$ cat src/rtl/breath_timer_pkg.sv
// Shared types and constants for the breathing-LED ramp timer.
package breath_timer_pkg;

    localparam int unsigned CNT_W           = 10;
    localparam int unsigned PRE_W           = 16;
    localparam int unsigned DEF_CLK_DIV     = 50;
    localparam int unsigned DEF_PERIOD      = 1000;
    localparam int unsigned DEF_STEPS       = 1000;

    typedef enum logic [1:0] {
        ST_IDLE = 2'd0,
        ST_RUN  = 2'd1,
        ST_HOLD = 2'd2
    } state_e;

endpackage

$ cat src/rtl/mod_cnt.sv
// Modulo-MOD counter with synchronous clear and freeze; wrap flags the advancing terminal count.
module mod_cnt #(
    parameter int unsigned MOD = 2,
    parameter int unsigned W   = 10
) (
    input  logic         clk,
    input  logic         rst_n,
    input  logic         inc,
    input  logic         clr,
    input  logic         hold,
    output logic [W-1:0] value,
    output logic         wrap
);

    localparam logic [W-1:0] MAX_V = W'(MOD - 1);

    if (MOD < 1 || MOD > (2 ** W)) begin : g_bad_mod
        $error("mod_cnt: MOD out of range for width W");
    end

    // Terminal count reached while advancing.
    always_comb begin
        wrap = 1'b0;
        if (inc && !hold && (value == MAX_V)) begin
            wrap = 1'b1;
        end else begin
            wrap = 1'b0;
        end
    end

    // Counter register: clear beats hold, hold beats increment.
    always_ff @(posedge clk or negedge rst_n) begin
        if (!rst_n) begin
            value <= '0;
        end else if (clr) begin
            value <= '0;
        end else if (inc && !hold) begin
            if (wrap) begin
                value <= '0;
            end else begin
                value <= value + {{(W-1){1'b0}}, 1'b1};
            end
        end else begin
            value <= value;
        end
    end

endmodule

$ cat src/rtl/breath_timer.sv
// Breathing-LED timebase: prescaler -> intra-period position -> brightness step, with hold/idle control.
module breath_timer
    import breath_timer_pkg::*;
#(
    parameter int unsigned CLK_DIV = DEF_CLK_DIV,
    parameter int unsigned PERIOD  = DEF_PERIOD,
    parameter int unsigned STEPS   = DEF_STEPS
) (
    input  logic             clk,
    input  logic             rst_n,
    input  logic             en,
    input  logic             hold,
    output logic [CNT_W-1:0] pulse_cnt,
    output logic [CNT_W-1:0] display_cnt,
    output logic             delay_1s,
    output logic             running
);

    if (CLK_DIV < 1 || CLK_DIV > 65535) begin : g_bad_clk_div
        $error("breath_timer: CLK_DIV must be 1..65535");
    end
    if (PERIOD < 2 || PERIOD > 1024) begin : g_bad_period
        $error("breath_timer: PERIOD must be 2..1024");
    end
    if (STEPS < 2 || STEPS > 1024) begin : g_bad_steps
        $error("breath_timer: STEPS must be 2..1024");
    end

    localparam logic [PRE_W-1:0] PRE_MAX = PRE_W'(CLK_DIV - 1);

    state_e           state_r;
    state_e           state_s;
    logic             cnt_en_s;
    logic             clr_s;
    logic             pre_wrap_s;
    logic             tick_s;
    logic             step_s;
    logic             ramp_wrap_s;
    logic [PRE_W-1:0] pre_val_s;
    logic             delay_1s_r;
    logic             running_r;

    // State register.
    always_ff @(posedge clk or negedge rst_n) begin
        if (!rst_n) begin
            state_r <= ST_IDLE;
        end else begin
            state_r <= state_s;
        end
    end

    // Next state; en=0 dominates hold from every state.
    always_comb begin
        state_s = state_r;
        case (state_r)
            ST_IDLE: begin
                if (en) state_s = ST_RUN;
                else    state_s = ST_IDLE;
            end
            ST_RUN: begin
                if (!en)      state_s = ST_IDLE;
                else if (hold) state_s = ST_HOLD;
                else          state_s = ST_RUN;
            end
            ST_HOLD: begin
                if (!en)       state_s = ST_IDLE;
                else if (!hold) state_s = ST_RUN;
                else           state_s = ST_HOLD;
            end
            default: state_s = ST_IDLE;
        endcase
    end

    // Counting is gated by the live hold input so a freeze takes effect on the very edge
    // it is sampled and resumes without losing or adding a prescaler cycle.
    always_comb begin
        cnt_en_s = 1'b0;
        clr_s    = 1'b0;
        if (!en || (state_r == ST_IDLE)) begin
            clr_s    = 1'b1;
            cnt_en_s = 1'b0;
        end else begin
            clr_s    = 1'b0;
            cnt_en_s = 1'b1;
        end
    end

    assign tick_s = pre_wrap_s && (pre_val_s == PRE_MAX);

    mod_cnt #(.MOD(CLK_DIV), .W(PRE_W)) u_prescaler (
        .clk   (clk),
        .rst_n (rst_n),
        .inc   (cnt_en_s),
        .clr   (clr_s),
        .hold  (hold),
        .value (pre_val_s),
        .wrap  (pre_wrap_s)
    );

    mod_cnt #(.MOD(PERIOD), .W(CNT_W)) u_pulse (
        .clk   (clk),
        .rst_n (rst_n),
        .inc   (tick_s),
        .clr   (clr_s),
        .hold  (hold),
        .value (pulse_cnt),
        .wrap  (step_s)
    );

    mod_cnt #(.MOD(STEPS), .W(CNT_W)) u_display (
        .clk   (clk),
        .rst_n (rst_n),
        .inc   (step_s),
        .clr   (clr_s),
        .hold  (hold),
        .value (display_cnt),
        .wrap  (ramp_wrap_s)
    );

    // Strobe lands in the same cycle display_cnt first reads 0 after a wrap.
    always_ff @(posedge clk or negedge rst_n) begin
        if (!rst_n) begin
            delay_1s_r <= 1'b0;
            running_r  <= 1'b0;
        end else begin
            delay_1s_r <= ramp_wrap_s;
            running_r  <= (state_s == ST_RUN);
        end
    end

    assign delay_1s = delay_1s_r;
    assign running  = running_r;

endmodule
$ cat config.mk
export PLATFORM = ihp-sg13g2
export DESIGN_NAME = breath_timer
export DESIGN_NICKNAME = d
export VERILOG_FILES = /design/src/rtl/breath_timer_pkg.sv /design/src/rtl/mod_cnt.sv /design/src/rtl/breath_timer.sv
export SDC_FILE = /design/constraint.sdc
export NUM_CORES = 1
export LEC_CHECK = 0
export CORE_UTILIZATION = 40
export DETAILED_ROUTE_END_ITERATION = 12
export DONT_BUFFER_PORTS = 1
export PLACE_DENSITY_LB_ADDON = 0.12
export SYNTH_ARGS = -nofsm -noshare
export SYNTH_HDL_FRONTEND = slang
export SYNTH_SLANG_ARGS = --single-unit
$ cat constraint.sdc
create_clock -name clk -period 1.3 [get_ports clk]
set_input_delay 0.13 -clock clk [delete_from_list [all_inputs] [get_ports clk]]
set_output_delay 0.13 -clock clk [all_outputs]
set_load 0.01 [all_outputs]
==> summary.txt, run 1 <==
STA
  • Final hold vios: 0
  • Hold slack: 0.00349 ns
  • RSZ-0062 raised after global routing: true
  • Worst rel slew slack: 90.3%
  • Slew @ Worst Pin: 0.243 ns
  • Crit share post-route: between 90% and 100%
  • Endpoints failing setup: 0
  • Slew Limit Fails: 0
  • Post-route minimum period: 1.22 ns
  • Setup ws final: 0.0830 ns
  • Fmax: 822 MHz
  • Max-fanout violation count: 0
  • Fin Clk Skew: 0.00529 ns

Placed design
  • Pre-CTS setup slack: 0.0119 ns
  • Detailed Place HPWL: between 5 and 6 mm
  • Area of placed instances: 0.00418 mm^2
  • Final RePlAce weighted congestion: about 0.45
  • Buffers on Ports: 0

Worst setup path
  • WP data required: between 1 and 1.5 ns
  • R2R setup slack: 0.08 ns
  • FF-to-FF path depth: 7
  • Worst-path maximum fanout: 8
  • CP endpoint: u_pulse.value[5]$_DFFE_PN0P_
  • Critical Path End Type: flop
  • Crit path arrival time: 1.32 ns
  • WS Path Type: reg2reg
  • Reg2reg end: u_pulse.value[5]$_DFFE_PN0P_
  • CP startpoint: u_prescaler.value[0]$_DFFE_PN0P_
  • RR Startpoint: u_prescaler.value[0]$_DFFE_PN0P_
  • CP Launch Type: flop

CTS
  • Worst skew pair latency: roughly 0.23 ns
  • CTS Buffer Depth: 2
  • Num CTS Buffers: 9
  • CTS tree: built
  • CTS sink count: 39
  • Clock-pin slew on the worst setup and hold paths: 0.04 ns
  • CTS H-tree depth: 3
  • Root Buffer: buf_4

GRT
  • Number of global-route vias before repair: 1891
  • GRT Residual Overflow: 0
  • First-pass GRT wire length: 11.5 mm
  • Total Routing Usage GR: under 10%
  • Initial antenna violation count: 0
  • Pin count of the biggest net entering global routing: 40

Power
  • Comb power frac: 3.2%
  • Internal power: 1.91 mW
  • Overall Power: 2.23 mW
  • Seq pwr share: 73.0%
  • Clk pwr share: 23.8%
  • PwrDens: 496 mW/mm^2
  • Pleak: 310 nW
  • Psw: 0.319 mW
  • Switching Fraction: 14.3%
  • Worst vdd ir: about 0.0067 V

Synthesis
  • Avg Synthesized Cell Area: 16.6 um^2
  • Mapped Cells: 233
  • Synth cell count leaders: 39 x dfrbpq_1, 31 x nor2_1, 17 x nand2_1, 17 x o21ai_1, 16 x a21oi_1
  • Seq/Total Area, Yosys: 49.3%
  • #FFs+latches synth: 39
  • Post-synth top area cell: dfrbpq_1
  • Post-Syn Nets: 237
  • Synth top area cells: dfrbpq_1 49%, nor2_1 5.8%, xor2_1 4.1%, o21ai_1 4.0%, a21oi_1 3.7%
  • Post-synth top area share: 49.3%
  • Most instantiated library cell after synthesis: dfrbpq_1
  • Most used DFF post-synth: dfrbpq_1
  • Cell Area, Synth: a little under 0.004 mm^2
  • Post-synth cell types: 29
  • Synth warnings: 1

Floorplanning
  • Die Y: roughly 130 um
  • I/O pins: 26
  • Core area: 0.00925 mm^2
  • Die width: 133 um
  • FP Rows: 25
  • DIE AREA: 0.0178 mm^2
  • Tap cell count: 0
  • Initial Utilization: 41.9%

Worst hold path
  • Hold WC Path Type: in2async

Cells and area
  • Final #Nets: about 300
  • Cell area after layout: 0.00450 mm^2
  • N_diodes: 0
  • Final Util: about half
  • Syn-to-layout area delta: 16.1%
  • Share of cells above drive strength 1: ~7.8%

Detailed routing
  • TritonRoute pass-1 iters: 4
  • Vias/cell: 6.38
  • Via count: 1876
  • WL final: 7.13 mm
  • Final ANT Viol Nets: 0
  • Wire length per cell: 24.3 um
  • Post-route DRC: 0
  • DRT iter0 DRCs: 113

Outcome
  • Status: complete, no violations

Job
  • Max Cap Violations: 0
-- worst min path at each step --
stage / startpoint / endpoint / slack [ns] / cells past startpoint
3_3_place_gp: en / running$_DFF_PN0_ / 0.23 / 2
6_report: rst_n / running$_DFF_PN0_ / 0.003 / 0
2_1_floorplan: en / running$_DFF_PN0_ / 0.21 / 2
5_1_grt: rst_n / running$_DFF_PN0_ / 0.002 / 0
3_5_place_dp: en / running$_DFF_PN0_ / 0.23 / 2
4_1_cts: rst_n / u_prescaler.value[5]$_DFFE_PN0P_ / 0.006 / 0
-- layer usage --
layer	GRT usage, %	vias up	wire [um]
Metal4	0	0	119
Metal2	14.4	860	3810
Metal3	9.62	26	3210
Metal5	0	-	0
Metal1	-	990	-
-- critical path: stages, from the launching register on --
cell      delay [ns]
dfrbpq_1        0.23
nand2b_2        0.08
nor4_2          0.18
buf_4           0.18
nand3_1         0.10
buf_4           0.10
or4_1           0.18
o21ai_1         0.04
-- cell type report --
class                      instances  area [um^2]
fill                             570         4750
clock buffer                       9          131
timing repair buffer              58          530
multi-input combinational        180         1890
sequential                        39         1910
clock inverter                     1         5.44
inverter                           7         38.1
-- cell usage in the layout, fill, tap and decap left out, types with 5 or more instances in the layout --
cell type,netlist,final
a21oi_1,16,16
and2_1,7,7
buf_1,4,46
buf_4,1,13
dfrbpq_1,39,39
dlygate4sd3_1,0,5
inv_1,7,8
nand2_1,17,17
nand3_1,11,11
nand4_1,13,13
nor2_1,31,31
nor4_1,7,5
o21ai_1,17,17
or3_1,7,7
or4_1,10,10
xnor2_1,6,6
xor2_1,11,11
-- repair_timing --
action / 4_1_cts / 5_1_grt
resized for setup: 1 / 6
setup buffers: 0 / 3
pin swaps: 0 / 5
hold endpoints to repair: 2 / 3
hold buffers: 3 / 2
endpoints found under the setup margin: 2 / 15
-- state kept, by name (all words and copies together), names as in the netlist --
register           flops
u_prescaler.value     16
running                1
u_display.value       10
delay_1s               1
state_r                1
u_pulse.value         10
-- power by group through the flow --
| stage | combinational, mW | sequential [mW] | clock (mW) |
|---|---|---|---|
| after floorplan | 0.0382 | 1.65 | 0 |
| after global placement | 0.0563 | 1.65 | 0 |
| after detailed placement | 0.0559 | 1.65 | 0 |
| after CTS | 0.0622 | 1.63 | 0.550 |
| after global routing | 0.0802 | 1.63 | 0.591 |
| final | 0.0719 | 1.63 | 0.532 |
-- per-stage QoR --
stage | TNS (ns) | instances
2_1_floorplan | 0 | 233
5_1_grt | -0.0478 | 294
3_3_place_gp | 0 | 276
3_5_place_dp | 0 | 276
4_1_cts | 0 | 289
6_report | 0 | 294
-- logic make-up after synthesis --
family / after synthesis / synth area share (%)
AND/OR/NAND/NOR: 125 / 31.5
flip-flops: 39 / 49.3
multiplexers: 4 / 1.87
AO/OA/AOI/OAI: 34 / 8.00
buffers and inverters: 14 / 2.95
XOR/XNOR: 17 / 6.36
Note: power is estimated with default switching activity, not from simulation.
==> run 2, diff against run 1 <==
--- a/config.mk
+++ b/config.mk
@@ -5,6 +5,7 @@
 export SDC_FILE = /design/constraint.sdc
 export NUM_CORES = 1
 export LEC_CHECK = 0
+export CORE_ASPECT_RATIO = 1.25
 export CORE_UTILIZATION = 40
 export DETAILED_ROUTE_END_ITERATION = 12
 export DONT_BUFFER_PORTS = 1
==> run 2 against run 1 <==
Net effect:
- the flow now finishes with violations (fanout limit)
- clock skew is essentially flat
- global-route usage grew 0.10 points
- final cell count is 1.7% higher
- register-to-register slack got worse by 0.04 ns
- routed wire length rose by 7.2%
- total power rose by 0.60%
- first-iteration DRC count down 24%
- clock-buffer cell count is the same
- via count stayed put
- final area increased by 0.69%
- worst setup slack worse by 0.040 ns
==> summary.txt, run 2 (synthesis gave the netlist of run 1 again) <==
Floorplanning
  • Tap cell count: 0 (unchanged)
  • Die Y: 145 um (+8.7%)
  • Core area: 0.00925 mm^2 (about the same)
  • FP Rows: 28 (+12%)
  • Die width: 123 um (-7.8%)
  • Initial Utilization: 41.9% (about the same)
  • I/O pins: 26 (unchanged)
  • DIE AREA: 0.0179 mm^2 (+0.24%)

Detailed routing
  • Post-route DRC: 0 (unchanged)
  • DRT iter0 DRCs: 86 (-24%)
  • Metal2 WL: 4.29 mm (+13%)
  • Routed wl Metal3: 3.25 mm (+1.5%)
  • Metal4 WL: 95 um (-20%)
  • Via count: 1876 (unchanged)
  • TritonRoute pass-1 iters: 5 (+1)
  • Vias/cell: 6.27 (-1.7%)
  • Wire length per cell: 25.6 um (+5.4%)
  • Final ANT Viol Nets: 0 (unchanged)
  • WL final: 7.65 mm (+7.2%)

Worst hold path
  • Worst hold path depth: 2
  • Hold WC Path Type: in2reg
  • Hold Startpoint: hold
  • Worst min-delay path endpoint: u_prescaler.value[4]$_DFFE_PN0P_

STA
  • Endpoints failing setup: 0 (unchanged)
  • Slew Limit Fails: 0 (unchanged)
  • Setup TNS: 0 ns (unchanged)
  • Final hold vios: 0 (unchanged)
  • Fin Clk Skew: 0.00558 ns (+0.000283 ns)
  • Hold slack: 0.0256 ns (+0.0221 ns)
  • Crit share post-route: 96.7% (+3.1 points)
  • Fmax: 795 MHz (-3.2%)
  • Max-fanout violation count: 2 (+2)
  • Worst rel slew slack: 77.1% (-13 points)
  • RSZ-0062 raised after global routing: true
  • Slew @ Worst Pin: 0.574 ns (+0.331 ns)
  • Post-route minimum period: 1.26 ns (+0.0404 ns)
  • Setup ws final: 0.0426 ns (-0.0404 ns)

Power
  • PwrDens: 495 mW/mm^2 (about the same)
  • Worst vdd ir: 0.00369 V (-45%)
  • Overall Power: 2.25 mW (+0.60%)
  • Pleak: 311 nW (+0.40%)

Worst setup path
  • FF-to-FF path depth: 7 (unchanged)
  • Reg2reg end: u_pulse.value[9]$_DFFE_PN0P_
  • CP Launch Type: flop
  • RR Startpoint: u_prescaler.value[1]$_DFFE_PN0P_
  • WS Path Type: reg2reg
  • R2R setup slack: 0.04 ns (-0.04 ns)
  • WP data required: 1.40 ns (about the same)
  • Worst-path maximum fanout: 7 (-1)
  • Crit path arrival time: 1.36 ns (+0.04 ns)
  • Critical Path End Type: flop

GRT
  • Total Routing Usage GR: 5.96% (+0.10 points)
  • First-pass GRT wire length: 12.0 mm (+4.0%)
  • Pin count of the biggest net entering global routing: 39 (-2.5%)
  • Initial antenna violation count: 0 (unchanged)
  • Number of global-route vias before repair: 1891 (unchanged)
  • GRT Residual Overflow: 0 (unchanged)

CTS
  • Root Buffer: buf_4
  • CTS tree: built
  • CTS Buffer Depth: 2 (unchanged)
  • CTS sink count: 39 (unchanged)
  • CTS H-tree depth: 3 (unchanged)
  • Worst skew pair latency: 0.23 ns (about the same)
  • Clock-pin slew on the worst setup and hold paths: 0.04 ns (about the same)
  • Num CTS Buffers: 9 (unchanged)

Cells and area
  • N_diodes: 0 (unchanged)
  • Final #Nets: 304 (+1.7%)
  • Cell area after layout: 0.00453 mm^2 (+0.69%)
  • Share of cells above drive strength 1: 9.36% (+1.5 points)
  • Final Util: 49.0% (+0.37 points)
  • Top flop regs: u_prescaler.value (16), u_display.value (10), u_pulse.value (10)
  • Commonest non-fill, non-tap cell in the layout: buf_1
  • Commonest non-fill, non-tap cells in the layout: 46 x buf_1, 38 x dfrbpq_1, 31 x nor2_1
  • Final std cells w/o fill: 299 (+1.7%)
  • Max reg flops: 16 (unchanged)
  • Largest Register: u_prescaler.value
  • Syn-to-layout area delta: 16.9%

Placed design
  • Pre-CTS setup slack: -0.0254 ns (-0.0373 ns)
  • Placed cells: 280 (+1.4%)
  • Area of placed instances: 0.00421 mm^2 (+0.69%)
  • Final RePlAce weighted congestion: 0.464 (+4.2%)
  • Detailed Place HPWL: 5.52 mm (+6.0%)
  • Buffers on Ports: 0 (unchanged)

Job
  • Max Cap Violations: 0 (unchanged)

Outcome
  • Violated checks: fanout limit
  • Status: finished, violations left
==> run 2: changes by cell type in the layout (fill, tap and decap cells not counted) <==
| cell | before | now |
|---|---|---|
| buf_4 | 13 | 14 |
| buf_8 | 2 | 0 |
| buf_2 | 1 | 6 |
| dlygate4sd3_1 | 5 | 6 |
| dfrbpq_1 | 39 | 38 |
| dfrbpq_2 | 0 | 1 |
==> run 2: timing repair <==
item | in CTS | in global routing
resized for setup | 3 | 9
hold buffers | 3 | 3
setup endpoints to repair | 6 | 19
setup buffers | 0 | 3
pin swaps | 1 | 8
endpoints found under the hold margin | 4 | 20
==> run 2: metal layers <==
metal,up-vias,GRT usage (%),share of wire [%]
Metal1,1002,-,-
Metal2,848,15.6,56
Metal3,24,9.07,43
Metal4,2,0,1.2
Metal5,-,0,0.026
==> run 2: worst max-delay path, cell delays in order (launching register included) <==
cell,delay (ns)
dfrbpq_1,0.18
buf_2,0.11
or4_1,0.22
nor4_2,0.13
buf_2,0.16
nand4_1,0.14
xor2_1,0.13
nor2_1,0.07
==> run 2: final cells by class <==
cell class                      count  area [um^2]
Fill cell                         546         4710
Multi-Input combinational cell    180         1890
Timing Repair Buffer               63          559
Sequential cell                    39         1910
Inverter                            7         38.1
Clock inverter                      1         5.44
Clock buffer                        9          131
==> run 2: power by group <==
group	total [mW]	switching (mW)	internal [mW]
Combinational	0.0904	0.0578	0.0326
Sequential	1.63	0.00202	1.63
Clock	0.527	0.271	0.256
==> run 2: worst max-delay path by stage <==
stage | slack (ns) | to | start | cells after the start
after floorplan | 0.02 | u_display.value[5]$_DFFE_PN0P_ | u_prescaler.value[4]$_DFFE_PN0P_ | 6
after global placement | -0.003 | u_display.value[4]$_DFFE_PN0P_ | u_prescaler.value[7]$_DFFE_PN0P_ | 7
after detailed placement | -0.03 | u_display.value[4]$_DFFE_PN0P_ | u_prescaler.value[7]$_DFFE_PN0P_ | 7
after CTS | 0.01 | u_display.value[4]$_DFFE_PN0P_ | u_prescaler.value[7]$_DFFE_PN0P_ | 7
after global routing | -0.03 | u_pulse.value[9]$_DFFE_PN0P_ | u_prescaler.value[1]$_DFFE_PN0P_ | 7
final | 0.04 | u_pulse.value[9]$_DFFE_PN0P_ | u_prescaler.value[1]$_DFFE_PN0P_ | 7
==> run 3, diff against run 2 <==
==> constraint.sdc (replaced) <==
create_clock -name clk -period 1.3 [get_ports clk]
set_input_delay 0.13 -clock clk [delete_from_list [all_inputs] [get_ports clk]]
set_output_delay 0.13 -clock clk [all_outputs]
set_load 0.1 [all_outputs]
==> run 3 against run 2 <==
Net effect:
- the flow still finishes with violations (fanout limit)
- final area rose by 2.1%
- first-iteration DRC count rose by 12%
- die area did not move
- worst setup slack got worse by 0.028 ns
- sequential share of layout area fell by 0.13 points
- global-route usage did not move
- combinational power rose by 0.6%
- clock-buffer cell count rose by 6
- final cell count rose by 3.0%
- largest power group unchanged
==> summary.txt, run 3 (synthesis gave the netlist of run 1 again) <==
Outcome
  • Status: finished, violations left
  • Violated checks: fanout limit

STA
  • Max-fanout violation count: 2 (unchanged)
  • Fin Clk Skew: 0.00681 ns (+0.00123 ns)
  • Crit share post-route: 98.9% (+2.1 points)
  • Slew Limit Fails: 0 (unchanged)
  • Post-route minimum period: 1.29 ns (+0.0277 ns)
  • Slew @ Worst Pin: 0.820 ns (+0.245 ns)
  • RSZ-0062 raised after global routing: true
  • Endpoints failing setup: 0 (unchanged)
  • Final hold vios: 0 (unchanged)
  • Setup ws final: 0.0149 ns (-0.0277 ns)
  • Worst rel slew slack: 67.3% (-9.8 points)
  • Fmax: 778 MHz (-2.2%)

Cells and area
  • Largest Register: u_prescaler.value
  • Commonest non-fill, non-tap cells in the layout: 57 x buf_1, 31 x nor2_1, 20 x dfrbpq_2
  • Top flop regs: u_prescaler.value (16), u_display.value (10), u_pulse.value (10)
  • Final Util: 50.1% (+1.0 points)
  • Sequential cell area: 0.00195 mm^2 (+1.8%)
  • Fillers: 556 (+1.8%)
  • Multi-input logic area: 0.00189 mm^2 (unchanged)
  • Syn-to-layout area delta: 19.4%
  • Max reg flops: 16 (unchanged)
  • Final #Nets: 307 (+0.99%)
  • Commonest non-fill, non-tap cell in the layout: buf_1
  • Share of cells above drive strength 1: 15.6% (+6.2 points)
  • N_diodes: 0 (unchanged)

CTS
  • CTS Buffer Depth: 2 (unchanged)
  • Worst skew pair latency: 0.23 ns (about the same)
  • Root Buffer: buf_4
  • CTS sink count: 39 (unchanged)
  • Num CTS Buffers: 9 (unchanged)
  • CTS H-tree depth: 3 (unchanged)
  • CTS tree: built
  • Clock-pin slew on the worst setup and hold paths: 0.05 ns (about the same)

Worst setup path
  • Worst-path maximum fanout: 7 (unchanged)
  • FF-to-FF path depth: 7 (unchanged)
  • CP Launch Type: flop
  • Critical Path End Type: flop
  • Crit path arrival time: 1.39 ns (+0.03 ns)
  • WP data required: 1.40 ns (about the same)
  • WS Path Type: reg2reg

Placed design
  • Buffers on Ports: 0 (unchanged)
  • Pre-CTS setup slack: -0.0585 ns (-0.0331 ns)
  • Final RePlAce weighted congestion: 0.476 (+2.5%)
  • Detailed Place HPWL: 5.36 mm (-2.9%)

Detailed routing
  • WL final: 7.37 mm (-3.7%)
  • DRT iter0 DRCs: 96 (+12%)
  • Vias/cell: 6.02 (-4.1%)
  • TritonRoute pass-1 iters: 4 (-1)
  • Final ANT Viol Nets: 0 (unchanged)
  • Via count: 1854 (-1.2%)
  • Post-route DRC: 0 (unchanged)
  • Wire length per cell: 23.9 um (-6.5%)

Power
  • Worst vdd ir: 0.00348 V (-5.7%)
  • PwrDens: 500 mW/mm^2 (+1.1%)
  • Overall Power: 2.32 mW (+3.2%)
  • Pleak: 304 nW (-2.2%)

Floorplanning
  • Die width: 123 um (unchanged)
  • Initial Utilization: 41.9% (unchanged)
  • FP Rows: 28 (unchanged)
  • I/O pins: 26 (unchanged)
  • Die Y: 145 um (unchanged)
  • Tap cell count: 0 (unchanged)
  • Core area: 0.00925 mm^2 (unchanged)
  • DIE AREA: 0.0179 mm^2 (unchanged)

GRT
  • GR peak layer: Metal2
  • Initial antenna violation count: 0 (unchanged)
  • First-pass GRT wire length: 12.0 mm (+0.54%)
  • Number of global-route vias before repair: 1941 (+2.6%)
  • GRT Residual Overflow: 0 (unchanged)
  • Metal2 GRT Util: 15.5% (-0.078 points)
  • Metal4 Usage GRT: 0% (unchanged)
  • Pin count of the biggest net entering global routing: 40 (+2.6%)
  • Total Routing Usage GR: 5.96% (unchanged)
  • Global-route Metal3 utilization: 9.13% (+0.059 points)

Worst hold path
  • Hold WC Path Type: in2reg
  • Worst hold path depth: 2 (unchanged)

Job
  • Max Cap Violations: 0 (unchanged)
==> run 3: path summary, 6_finish.rpt <==
path,startpoint,to,slack (ns)
min in group asynchronous,rst_n,u_display.value[5]$_DFFE_PN0P_,0.68
worst min register to register,u_display.value[7]$_DFFE_PN0P_,delay_1s$_DFF_PN0_,0.33
worst max-delay path,u_prescaler.value[1]$_DFFE_PN0P_,u_display.value[7]$_DFFE_PN0P_,0.01
max in group asynchronous,rst_n,u_prescaler.value[10]$_DFFE_PN0P_,0.16
worst min-delay path,hold,u_prescaler.value[4]$_DFFE_PN0P_,0.03
worst max register to register,u_prescaler.value[1]$_DFFE_PN0P_,u_display.value[7]$_DFFE_PN0P_,0.01
==> run 3: routing by layer <==
layer,vias up,routed length [um]
Metal1,1015,-
Metal2,823,4060
Metal3,16,3190
Metal4,0,107
Metal5,-,0
==> run 3: what timing repair did <==
item                                    4_1_cts  5_1_grt
pin swaps                                     3       12
gates resized for setup                       5       10
gates cloned                                  0        0
hold buffers                                  2        2
endpoints found under the hold margin         2       28
setup buffers                                 3        7
endpoints found under the setup margin        8       21
==> run 3: stage by stage <==
| stage | cells | cell area, um^2 | hold slack (ns) | setup TNS [ns] |
|---|---|---|---|---|
| floorplan | 233 | 3920 | 0.215 | -0.161 |
| global placement | 279 | 4240 | 0.221 | -0.197 |
| detailed placement | 279 | 4240 | 0.221 | -0.223 |
| CTS | 300 | 4500 | 0.000422 | 0 |
| global route | 308 | 4630 | 0.0222 | -0.306 |
| finish | 308 | 4630 | 0.0294 | 0 |
==> run 3: worst max-delay path, stage by stage, from the launching register on <==
cell and delay, ns:
dfrbpq_2 0.19, or4_1 0.23, nor4_2 0.15, nand4_1 0.15, buf_4 0.13, buf_4 0.09, or3_1 0.14, a21oi_1 0.07
==> run 3: cell type report <==
type | instances | share of cell area [%]
clock inverter | 1 | 0.118
multi-input combinational | 180 | 40.8
inverter | 7 | 0.823
timing repair buffer | 66 | 12.5
sequential | 39 | 42.0
clock buffer | 15 | 3.76
==> run 3: power by group <==
| part | total (mW) | switching, mW | internal [mW] |
|---|---|---|---|
| Sequential | 1.63 | 0.00313 | 1.63 |
| Combinational | 0.0909 | 0.0629 | 0.0279 |
| Clock | 0.594 | 0.287 | 0.308 |
